`config.mk`:
```
export PLATFORM = asap7
export DESIGN_NAME = lfsr_sched
export DESIGN_NICKNAME = d
export VERILOG_FILES = /design/src/rtl/lfsr_sched_pkg.sv /design/src/rtl/lfsr_sched_rr_arbiter.sv /design/src/rtl/lfsr_sched.sv
export SDC_FILE = /design/constraint.sdc
export NUM_CORES = 1
export LEC_CHECK = 0
export CORE_MARGIN = 3
export CORE_UTILIZATION = 45
export CORNER = BC
export CTS_CLUSTER_SIZE = 28
export DETAILED_ROUTE_END_ITERATION = 7
export DONT_BUFFER_PORTS = 1
export GPL_ROUTABILITY_DRIVEN = 0
export SYNTH_ARGS = -nofsm -noshare
export SYNTH_HDL_FRONTEND = slang
export SYNTH_SLANG_ARGS = --single-unit
```
`constraint.sdc`:
```
# times in ps, capacitances in fF
create_clock -name clk -period 280 [get_ports clk]
set_clock_uncertainty 5 [all_clocks]
set_input_delay 0 -clock clk [delete_from_list [all_inputs] [get_ports clk]]
set_output_delay 0 -clock clk [all_outputs]
set_load 10 [all_outputs]
```
`src/rtl/lfsr_sched_pkg.sv`:
```
// Shared encodings for the LFSR request scheduler: op codes, FSM states and
// the power-on tap mask.
package lfsr_sched_pkg;

    localparam logic [1:0] OP_DRAW = 2'b00;
    localparam logic [1:0] OP_LOAD = 2'b01;
    localparam logic [1:0] OP_RST  = 2'b10;
    localparam logic [1:0] OP_RSVD = 2'b11;

    typedef logic [2:0] state_t;

    localparam state_t ST_IDLE = 3'd0;
    localparam state_t ST_LOAD = 3'd1;
    localparam state_t ST_RST  = 3'd2;
    localparam state_t ST_STEP = 3'd3;
    localparam state_t ST_CAPT = 3'd4;

    localparam logic [31:0] TAPS_RST = 32'h8020_0003;

endpackage

```
`src/rtl/lfsr_sched_rr_arbiter.sv`:
```
// Pointer-based round-robin arbiter: searches ptr+1 .. ptr (mod R) and
// remembers the last winner only when the grant is actually taken.
module rr_arbiter #(
    parameter int R  = 4,
    parameter int PW = 2
) (
    input  logic          clk,
    input  logic          rst_n,
    input  logic [R-1:0]  req,
    input  logic          accept,
    output logic [R-1:0]  grant,
    output logic [PW-1:0] grant_idx
);

    logic [PW-1:0] ptr;
    logic [PW-1:0] cand;
    logic          found;

    always_comb begin
        grant     = '0;
        grant_idx = ptr;
        cand      = '0;
        found     = 1'b0;
        for (int i = 1; i <= R; i++) begin
            cand = PW'((int'(ptr) + i) % R);
            if (!found && req[cand]) begin
                found       = 1'b1;
                grant[cand] = 1'b1;
                grant_idx   = cand;
            end
        end
    end

    // Reset to R-1 so that requester 0 is first in the search order.
    always_ff @(posedge clk or negedge rst_n) begin
        if (!rst_n) begin
            ptr <= PW'(R - 1);
        end else if (accept) begin
            ptr <= grant_idx;
        end
    end

endmodule

```
`src/rtl/lfsr_sched.sv`:
```
// Round-robin scheduler sharing one Galois LFSR among R requesters; owns the
// tap register and sequences the LFSR load/step/reset strobes.
module lfsr_sched
    import lfsr_sched_pkg::*;
#(
    parameter int           N        = 32,
    parameter int           R        = 4,
    parameter int           SW       = 6,
    parameter logic [N-1:0] TAPS_RST = lfsr_sched_pkg::TAPS_RST
) (
    input  logic            clk,
    input  logic            rst_n,
    input  logic [R-1:0]    req_valid,
    input  logic [2*R-1:0]  req_op,
    input  logic [N*R-1:0]  req_seed,
    input  logic [SW*R-1:0] req_steps,
    input  logic [R-1:0]    req_half,
    output logic [R-1:0]    req_ready,
    output logic [R-1:0]    resp_valid,
    output logic [N-1:0]    resp_data,
    output logic            resp_err,
    input  logic            cfg_we,
    input  logic [N-1:0]    cfg_taps,
    output logic            busy,
    output logic            lfsr_rst,
    output logic            lfsr_ld,
    output logic            lfsr_en,
    output logic            lfsr_sel0,
    output logic            lfsr_sel1,
    output logic [N-1:0]    lfsr_taps,
    output logic [N-1:0]    lfsr_seed,
    input  logic [N-1:0]    lfsr_q
);

    localparam int PW = (R > 1) ? $clog2(R) : 1;

    state_t         state;
    logic [N-1:0]   taps_reg;
    logic [N-1:0]   taps_act;
    logic [N-1:0]   seed_q;
    logic [SW-1:0]  cnt;
    logic           half_q;
    logic           err_q;
    logic           rst_first;
    logic [PW-1:0]  gidx_q;

    logic [R-1:0]   grant;
    logic [PW-1:0]  grant_idx;
    logic           accept;
    logic [1:0]     g_op;
    logic [N-1:0]   g_seed;
    logic [SW-1:0]  g_steps;
    logic           g_half;

    assign accept = (state == ST_IDLE) && (|req_valid);

    rr_arbiter #(
        .R  (R),
        .PW (PW)
    ) u_arb (
        .clk       (clk),
        .rst_n     (rst_n),
        .req       (req_valid),
        .accept    (accept),
        .grant     (grant),
        .grant_idx (grant_idx)
    );

    always_comb begin
        g_op    = req_op[int'(grant_idx)*2 +: 2];
        g_seed  = req_seed[int'(grant_idx)*N +: N];
        g_steps = req_steps[int'(grant_idx)*SW +: SW];
        g_half  = req_half[grant_idx];
    end

    always_ff @(posedge clk or negedge rst_n) begin
        if (!rst_n) begin
            state      <= ST_IDLE;
            seed_q     <= '0;
            cnt        <= '0;
            half_q     <= 1'b0;
            err_q      <= 1'b0;
            gidx_q     <= '0;
            taps_act   <= TAPS_RST;
            resp_valid <= '0;
            resp_data  <= '0;
            resp_err   <= 1'b0;
        end else begin
            resp_valid <= '0;
            case (state)
                ST_IDLE: begin
                    if (accept) begin
                        seed_q   <= g_seed;
                        cnt      <= g_steps;
                        half_q   <= g_half;
                        gidx_q   <= grant_idx;
                        err_q    <= (g_op == OP_RSVD);
                        taps_act <= taps_reg;
                        case (g_op)
                            OP_DRAW: state <= (g_steps == '0) ? ST_CAPT : ST_STEP;
                            OP_LOAD: state <= ST_LOAD;
                            OP_RST:  state <= ST_RST;
                            default: state <= ST_CAPT;
                        endcase
                    end
                end
                ST_LOAD, ST_RST: state <= ST_CAPT;
                ST_STEP: begin
                    cnt <= cnt - SW'(1);
                    if (cnt <= SW'(1)) begin
                        state <= ST_CAPT;
                    end
                end
                ST_CAPT: begin
                    // Half mode returns the upper half-word zero-extended.
                    resp_data  <= half_q ? {{(N-16){1'b0}}, lfsr_q[N-1:N-16]} : lfsr_q;
                    resp_valid <= R'(1) << gidx_q;
                    resp_err   <= err_q;
                    state      <= ST_IDLE;
                end
                default: state <= ST_IDLE;
            endcase
        end
    end

    // Staged tap mask: only the copy taken at grant time reaches the LFSR.
    always_ff @(posedge clk or negedge rst_n) begin
        if (!rst_n) begin
            taps_reg  <= TAPS_RST;
            rst_first <= 1'b1;
        end else begin
            rst_first <= 1'b0;
            if (cfg_we) begin
                taps_reg <= cfg_taps;
            end
        end
    end

    assign req_ready = accept ? grant : '0;
    assign busy      = (state != ST_IDLE);
    assign lfsr_rst  = rst_first || (state == ST_RST);
    assign lfsr_ld   = (state == ST_LOAD);
    assign lfsr_en   = (state == ST_STEP);
    assign lfsr_sel0 = (state != ST_IDLE) && half_q;
    assign lfsr_sel1 = 1'b0;
    assign lfsr_taps = taps_act;
    assign lfsr_seed = (state == ST_LOAD) ? seed_q : '0;

endmodule

```
==> results of run 1 <==
==> cell type report <==
class	count	area, um2
clock buffers	18	3.441
clock inverters	14	3.237
fillers	1394	95.85
inverters	137	6.007
multi-input cells	622	61.47
flip-flops and latches	149	56.48
well taps	124	3.616
tie cells	151	6.605
repair buffers	630	48.04
==> path summary, 6_finish.rpt <==
check | start | endpoint | slack [ps] | cells after the start
min in group asynchronous | rst_n | resp_data[9] | 8 | 7
hold / removal | req_steps[0] | cnt[0] | -23 | 5
max in group asynchronous | rst_n | taps_reg[3] | 154 | 8
setup reg to reg | u_arb.ptr[0] | seed_q[23] | 9 | 12
hold reg to reg | taps_reg[25] | lfsr_taps[25] | 40 | 2
setup / recovery | u_arb.ptr[0] | seed_q[23] | 9 | 12
==> layout by cell type, fill, tap and decap left out, types with 20 or more instances in the layout <==
master / count
INVx1: 136
AOI21x1: 20
DFFASRHQNx1: 149
AND2x2: 73
OA21x2: 46
BUFx2: 566
AO21x1: 137
NOR2x1: 72
OA211x2: 72
AND3x1: 31
AO221x1: 36
TIEHIx1: 149
NAND2x1: 58
BUFx3: 54
==> per-stage QoR <==
step                area, um2    util
finish                  188.9  0.6634
detailed placement      140.3  0.4926
floorplan               137.2       -
CTS                     165.8  0.5823
global placement        140.3  0.4926
global route            188.9  0.6634
==> tightest hold or removal path, cell delays in order <==
cell	delay (ps)
BUFx2	13
OAI21x1	9
BUFx2	11
AO21x1	13
AOI221x1	10
==> metal layers <==
| layer | vias to the layer above | GRT usage | share of wire |
|---|---|---|---|
| M5 | 0 | 0.06214 | 0.097 |
| M4 | 245 | 0.07866 | 0.17 |
| M2 | 6577 | 0.1688 | 0.30 |
| M1 | 4632 | - | - |
| M6 | 0 | 0 | 0 |
| M7 | - | 0 | 0 |
| M3 | 1106 | 0.1549 | 0.43 |
==> cell families after synthesis <==
logic type,share of synthesized area
buffers and inverters,0.09684
other,0.0006694
AOI/OAI and AO/OA,0.2663
and+or+nand+nor,0.2027
xor gates and xnor gates,0.001227
DFF,0.4322
==> power by group through the flow <==
| stage | Combinational, uW | Sequential, uW | Clock [uW] |
|---|---|---|---|
| finish | 3880 | 1450 | 777 |
| global placement | 3260 | 1460 | 0 |
| global route | 4040 | 1460 | 808 |
| floorplan | 2990 | 1430 | 0 |
| detailed placement | 3270 | 1460 | 0 |
| CTS | 3620 | 1450 | 785 |
==> what timing repair did <==
item / 4_1_cts / 5_1_grt
setup endpoints to repair: 0 / 14
hold buffers: 256 / 311
hold endpoints to repair: 258 / 111
setup buffers: 0 / 1
==> results.cfg, run 1 <==
[routing]
drt-pass1-iter-count = 5
routed_wl_um = 4647
detail_route.wl_per_cell_um = 2.519
wl_m3_um = 1991
m4_length_um = 807
vias = 12560
postRouteAntennaNets = 0
viasPerCell = 6.808
first_iter_violations = 337
wl_m2_um = 1398
drc = 0

[timing]
layout_setup_ws_ps = 8.546
hold_viol = 38
fmax_mhz = 3684
grt_setup_unrepaired = no
drv_slew = 0
whs_ps = -22.73
slew_headroom = 0.3197
setup_viol = 0
period_share = 0.9695
final.setup.tns_ps = 0
tightest_slew_ps = 217.7
period_needed_ps = 271.5

[logic_synthesis]
synthTopCellsByArea = DFFASRHQNx1 43%, AO21x1 9.2%, OA211x2 6.4%
async_reset_ff_frac = 1.000
synth_common_cells = 149 x DFFASRHQNx1, 137 x AO21x1, 136 x INVx1
syn_avg_cell_area_um2 = 0.1317
yosys_warnings = 1
synth_cells = 992
yosys_most_used_dff = DFFASRHQNx1
syn-cell-area_um2 = 130.7
ys_ff_latch = 149
ys_types = 36
synth.largest_area_cell = DFFASRHQNx1
synth.most_common_cell = DFFASRHQNx1
synth_top_area_share = 0.4322
ys_seq_area_frac = 0.4322

[die]
die_h_um = 23.04
dieArea_um2 = 530.9
ios = 346
initial_utilization = 0.4589
row_count = 62
core_um2 = 284.7
die_x_um = 23.04

[global_routing]
grt_pass1_wl_um = 6073
grt.total_usage = 0.09250
grt_pass1_vias = 9983
grt_max_degree = 141
grt_remaining_overflow = 0

[worst_setup_path]
crit_fanout = 40
required_ps = 323
cp-end-kind = flop
critical_path.max_stage_delay_ps = 54
cp_slowest_cell = DFFASRHQNx1
cp_common_cell = BUFx2
critPathBufInv = 6
crit_path_start_kind = flop
path_cells = BUFx6f, OR3x1, OAI21x1, BUFx6f, AND2x2, BUFx2, AO21x1, BUFx2, BUFx2, BUFx2, OA211x2, AO21x1
path_class = reg2reg
cp.arrival_ps = 315
crit_family = buffers and inverters

[clocking]
ctsLongestPathBuffers = 2
clk_latency_ps = 64
clockRootBuffer = BUFx4
cts.reportedPaths.clkPinSlew_ps = 15
cts_inserted_buffers = 17
h-tree-depth = 4
cts_tree = built
cts_sinks = 149

[outcome]
status = finished with violations
violations = negative hold slack

[pwr]
power_frac_seq = 0.237
p_per_area_nw_per_um2 = 32330
p_switching_uw = 2810
peakVddDrop_v = 0.01302
pwr-share-comb = 0.636
clkPwrFrac = 0.127
total_power_uw = 6108
swShare = 0.4600
p_leak_uw = 0.09842
intPower_uw = 3298

[finish]
nets = 1943
diodes = 0
drive_above_1_share = 0.5125
finalNonFillerCells = 1845
syn_to_final_growth_pct = 44.55

[placed_design]
dp.cells = 1244
detailed_place_hpwl_um = 3149
dp_slack_ps = 18.99
port_buffers = 0

[worst_hold_path]
min_path_type = in2reg

[run]
drv_cap = 0
Note: power is estimated with default switching activity, not from simulation.
==> run 2, diff against run 1 <==
--- a/config.mk
+++ b/config.mk
@@ -5,13 +5,15 @@
 export SDC_FILE = /design/constraint.sdc
 export NUM_CORES = 1
 export LEC_CHECK = 0
+export BUFFER_PORTS_ARGS = -buffer_cell BUFx2_ASAP7_75t_R
 export CORE_MARGIN = 3
 export CORE_UTILIZATION = 45
 export CORNER = BC
 export CTS_CLUSTER_SIZE = 28
 export DETAILED_ROUTE_END_ITERATION = 7
-export DONT_BUFFER_PORTS = 1
 export GPL_ROUTABILITY_DRIVEN = 0
+export PLACE_DENSITY = 0.73
+export REMOVE_ABC_BUFFERS = 1
 export SYNTH_ARGS = -nofsm -noshare
 export SYNTH_HDL_FRONTEND = slang
 export SYNTH_SLANG_ARGS = --single-unit
==> run 2 against run 1 <==
Effect of this change:
- the flow now finishes without violations
- critical path depth is 2 lower
- global-route usage up 0.73 points
- via count grew 11%
- hold slack better by 24 ps
- fmax down 0.77%
- first-iteration DRC count shrank 3.6%
- sequential power hardly changed
- clock power is 0.8% lower
- largest cell class is now buffers
- highest routed layer unchanged
==> results.cfg, run 2 (synthesized netlist as in run 1, its figures left out) <==
[worst_setup_path]
path_cells = NAND2x1, OA211x2, OA21x2, BUFx6f, AND2x2, AO221x1, OA211x2, BUFx2, AO21x1, BUFx2
worstReg2RegStart = u_arb.ptr[0]
crit_fanout = 39
cp.arrival_ps = 327
required_ps = 334
crit_start = u_arb.ptr[0]
cp-end-kind = flop
crit_path_start_kind = flop
path_class = reg2reg
critical_path.max_stage_delay_ps = 58
cp_slowest_cell = DFFASRHQNx1

[pwr]
p_per_area_nw_per_um2 = 31090
pwr-share-comb = 0.653
swShare = 0.4466
p_leak_uw = 0.1087
power_frac_seq = 0.227
p_switching_uw = 2861
intPower_uw = 3545
peakVddDrop_v = 0.01169
clkPwrFrac = 0.120

[timing]
fmax_mhz = 3656
period_share = 0.9770
slew_headroom = 0.4481
period_needed_ps = 273.6
tightest_slew_ps = 176.6
hold_viol = 0
layout_setup_ws_ps = 6.443
grt_setup_unrepaired = no
whs_ps = 1.376
setup_viol = 0
drv_slew = 0

[routing]
viasPerCell = 6.609
routed_wl_um = 4951
drt-pass1-iter-count = 4
detail_route.wl_per_cell_um = 2.341
first_iter_violations = 325
drc = 0
vias = 13980
postRouteAntennaNets = 0

[outcome]
status = complete, no violations

[die]
die_h_um = 23.04
row_count = 62
ios = 346
initial_utilization = 0.4589
die_x_um = 23.04
core_um2 = 284.7
dieArea_um2 = 530.9

[finish]
nets = 2213
diodes = 0
fillers = 1317
drive_above_1_share = 0.5786
syn_to_final_growth_pct = 57.67
final_common_cell = BUFx2
final_cell_mix = 868 x BUFx2, 149 x DFFASRHQNx1, 149 x TIEHIx1

[placed_design]
detailed_place_hpwl_um = 3276
dp_slack_ps = 28.06
port_buffers = 344

[clocking]
cts_sinks = 149
cts.reportedPaths.clkPinSlew_ps = 13
h-tree-depth = 4
cts_inserted_buffers = 17
cts_tree = built
clockRootBuffer = BUFx4
clk_latency_ps = 63
ctsLongestPathBuffers = 2

[global_routing]
grt_pass1_vias = 12000
grt_pass1_wl_um = 6645
grt_remaining_overflow = 0
grt.total_usage = 0.09977
grt_max_degree = 63

[worst_hold_path]
hp-start = req_steps[18]
min_path_type = in2reg

[run]
drv_cap = 0
## run 2: final timing paths
kind | end | slack (ps) | cells past startpoint
worst max-delay path | seed_q[30] | 6 | 10
worst max register to register | seed_q[30] | 6 | 10
max in group asynchronous | lfsr_taps[0] | 162 | 7
worst min-delay path | cnt[0] | 1 | 7
min in group asynchronous | cnt[0] | 12 | 6
worst min register to register | gidx_q[1] | 40 | 1
## run 2: timing repair
action / in CTS / in global routing
setup buffers: 0 / 1
hold buffers: 319 / 203
hold endpoints to repair: 255 / 70
gates resized for setup: 0 / 3
endpoints found under the setup margin: 0 / 10
## run 2: power by group through the flow
stage	Combinational, uW	Sequential, uW	Clock [uW]
2_1_floorplan	2840	1470	0
3_3_place_gp	3510	1460	0
3_5_place_dp	3530	1460	0
4_1_cts	3900	1450	776
5_1_grt	4320	1470	800
6_report	4180	1450	771
## run 2: worst max-delay path, delay by kind of cell (launching register included)
kind            cells  cell delay, ps
compound gates      5             112
simple gates        2              35
buf+inv             3              45
flops               1              58
## run 2: routing by layer
metal	GRT usage	up-vias	part of all wire	wire [um]
M7	0	-	0	0
M6	0	0	0	0
M5	0.07573	0	0.11	537
M4	0.06007	304	0.15	760
M3	0.1873	1230	0.47	2331
M2	0.1728	7272	0.27	1322
M1	-	5172	-	-
## run 2: through the flow
| stage | cells | total power, uW | util | setup TNS, ps | cell area [um2] |
|---|---|---|---|---|---|
| finish | 2115 | 6405 | 0.7236 | 0 | 206.0 |
| CTS | 1911 | 6124 | 0.6709 | 0 | 191.0 |
| global route | 2115 | 6587 | 0.7236 | 0 | 206.0 |
| global placement | 1560 | 4966 | 0.5709 | 0 | 162.6 |
| floorplan | 1059 | 4306 | - | -4228 | 130.5 |
| detailed placement | 1560 | 4995 | 0.5709 | 0 | 162.6 |
## run 2: area by class of cell
class                   instances  area (um2)  area share
flip-flops and latches        149       56.48      0.2741
multi-input cells             622       61.51      0.2985
repair buffers                900       66.59      0.3232
tie cells                     151       6.605     0.03205
well taps                     124       3.616     0.01755
clock inverters                 9       1.006    0.004883
clock buffers                  23       4.228     0.02052
inverters                     137       6.007     0.02915
==> run 3, diff against run 2 <==
--- a/config.mk
+++ b/config.mk
@@ -5,14 +5,14 @@
 export SDC_FILE = /design/constraint.sdc
 export NUM_CORES = 1
 export LEC_CHECK = 0
-export BUFFER_PORTS_ARGS = -buffer_cell BUFx2_ASAP7_75t_R
+export BUFFER_PORTS_ARGS = -buffer_cell BUFx3_ASAP7_75t_R
 export CORE_MARGIN = 3
-export CORE_UTILIZATION = 45
+export CORE_UTILIZATION = 52
 export CORNER = BC
 export CTS_CLUSTER_SIZE = 28
 export DETAILED_ROUTE_END_ITERATION = 7
 export GPL_ROUTABILITY_DRIVEN = 0
-export PLACE_DENSITY = 0.73
+export PLACE_DENSITY = 0.82
 export REMOVE_ABC_BUFFERS = 1
 export SYNTH_ARGS = -nofsm -noshare
 export SYNTH_HDL_FRONTEND = slang
==> run 3 against run 2 <==
Effect of this change:
- the run now ends with negative setup slack unresolved
- cell count rose by 0.52%
- clock-buffer cell count fell by 5
- global-route usage rose by 1.8 points
- hold slack got worse by 0.72 ps
- core utilization rose by 15 points
- critical path depth fell by 3
- sequential power barely moved
- worst setup slack got worse by 6.7 ps
- critical path type unchanged
- highest routed layer is now M7
==> results.cfg, run 3 (synthesized netlist as in run 1, its figures left out) <==
[outcome]
status = finished with violations
violations = negative setup slack

[clocking]
cts_sinks = 149
clk_latency_ps = 64
clockRootBuffer = BUFx4
h-tree-depth = 4
cts.reportedPaths.clkPinSlew_ps = 15
ctsLongestPathBuffers = 2
cts_tree = built
cts_inserted_buffers = 17

[run]
drv_cap = 0

[placed_design]
port_buffers = 344
detailed_place_hpwl_um = 3298
place_area_um2 = 167.1

[worst_setup_path]
cp_slowest_cell = DFFASRHQNx1
crit_path_start_kind = flop
path_class = reg2reg
r2r_setup_slack_ps = -0.3
cp-end-kind = flop
crit_family = compound AO/OA/AOI/OAI gates
cp.arrival_ps = 334
required_ps = 333
critPathBufInv = 2
r2r_cells = 7
critical_path.max_stage_delay_ps = 60
cp_num_cells = 7
crit_fanout = 30
path_cells = AND2x2, OR3x2, BUFx3, AO221x1, OA211x2, BUFx2, AO21x1

[global_routing]
grt_remaining_overflow = 0
grt.total_usage = 0.1176
grt_pass1_vias = 12440
grt_max_degree = 65
grt_pass1_wl_um = 7068

[worst_hold_path]
min_path_type = in2reg
holdPathStages = 3

[timing]
tightest_slew_ps = 230.2
hold_viol = 0
slew_headroom = 0.2806
period_needed_ps = 280.3
period_share = 1.001
layout_setup_ws_ps = -0.2669
fmax_mhz = 3568
setup_viol = 1
drv_slew = 0

[routing]
postRouteAntennaNets = 0
drc = 0
first_iter_violations = 367
drt-pass1-iter-count = 4
viasPerCell = 7.083
vias = 15060
routed_wl_um = 5832
detail_route.wl_per_cell_um = 2.743

[pwr]
clkPwrFrac = 0.119
swShare = 0.4576
total_power_uw = 6612
intPower_uw = 3587
power_frac_seq = 0.223
p_per_area_nw_per_um2 = 30930
pwr-share-comb = 0.658
peakVddDrop_v = 0.01740
p_leak_uw = 0.1178
p_switching_uw = 3026

[finish]
fin_area_um2 = 213.8
fillers = 785
syn_to_final_growth_pct = 63.62
final_cell_mix = 544 x BUFx2, 368 x BUFx3, 149 x DFFASRHQNx1, 149 x TIEHIx1, 137 x AO21x1
finalCoreUtilization = 0.8781
diodes = 0
drive_above_1_share = 0.5830
nets = 2234
final_common_cell = BUFx2

[die]
ios = 346
dieArea_um2 = 477.5
core_um2 = 243.5
die_x_um = 21.85
initial_utilization = 0.5367
row_count = 57
die_h_um = 21.85
run 3: changes by cell type in the layout (fill, tap and decap cells not counted):
cell and change:
INVx5 +3, BUFx6f +1, CKINVDCx8 +1, BUFx12 -2
BUFx2 -324, CKINVDCx5p33 +2, BUFx3 +342, INVx3 -2
BUFx8 -1, INVx4 -3, CKINVDCx6p67 +4
run 3: what timing repair did:
| action | 4_1_cts | 5_1_grt |
|---|---|---|
| gates resized for setup | 0 | 3 |
| endpoints found under the hold margin | 159 | 74 |
| hold buffers | 320 | 223 |
| setup endpoints to repair | 0 | 13 |
| setup buffers | 0 | 3 |
run 3: path summary, 6_finish.rpt:
check,startpoint,to
worst max-delay path,u_arb.ptr[0],seed_q[4]
worst min-delay path,cfg_we,taps_reg[16]
worst max register to register,u_arb.ptr[0],seed_q[4]
worst min register to register,gidx_q[1],gidx_q[1]
max in group asynchronous,rst_n,u_arb.ptr[0]
min in group asynchronous,rst_n,taps_reg[25]
run 3: power groups by stage:
stage | clock, uW | combinational, uW | sequential, uW
after floorplan | 0 | 2840 | 1470
after global placement | 0 | 3610 | 1460
after detailed placement | 0 | 3640 | 1460
after CTS | 779 | 3990 | 1450
after global routing | 809 | 4470 | 1480
final | 787 | 4350 | 1470
run 3: worst min-delay path, cell delays in order:
cell	delay, ps
BUFx3	31
AO21x1	31
BUFx2	13
run 3: cell type report:
class	instances	area (um2)	area share
well taps	114	3.324	0.01555
clock buffers	18	3.441	0.01609
flip-flops and latches	149	56.48	0.2642
inverters	137	6.007	0.02809
multi-input cells	622	61.51	0.2877
clock inverters	14	3.266	0.01527
repair buffers	921	73.18	0.3422
tie cells	151	6.605	0.03089
run 3: metal layers:
metal  track usage  routed length (um)
M7               0                   2
M6               0                  11
M5         0.06789                 467
M4         0.08258                1086
M3          0.2252                2838
M2          0.2064                1426
run 3: through the flow:
step	hold WS, ps	setup TNS [ps]	setup slack (ps)	std cells
floorplan	-30.79	-4228	-107.7	1059
global placement	8.220	0	21.93	1548
detailed placement	8.387	0	19.38	1548
CTS	-23.97	0	3.793	1900
global route	0.02877	-9.565	-2.956	2126
finish	0.6526	-0.2669	-0.2669	2126
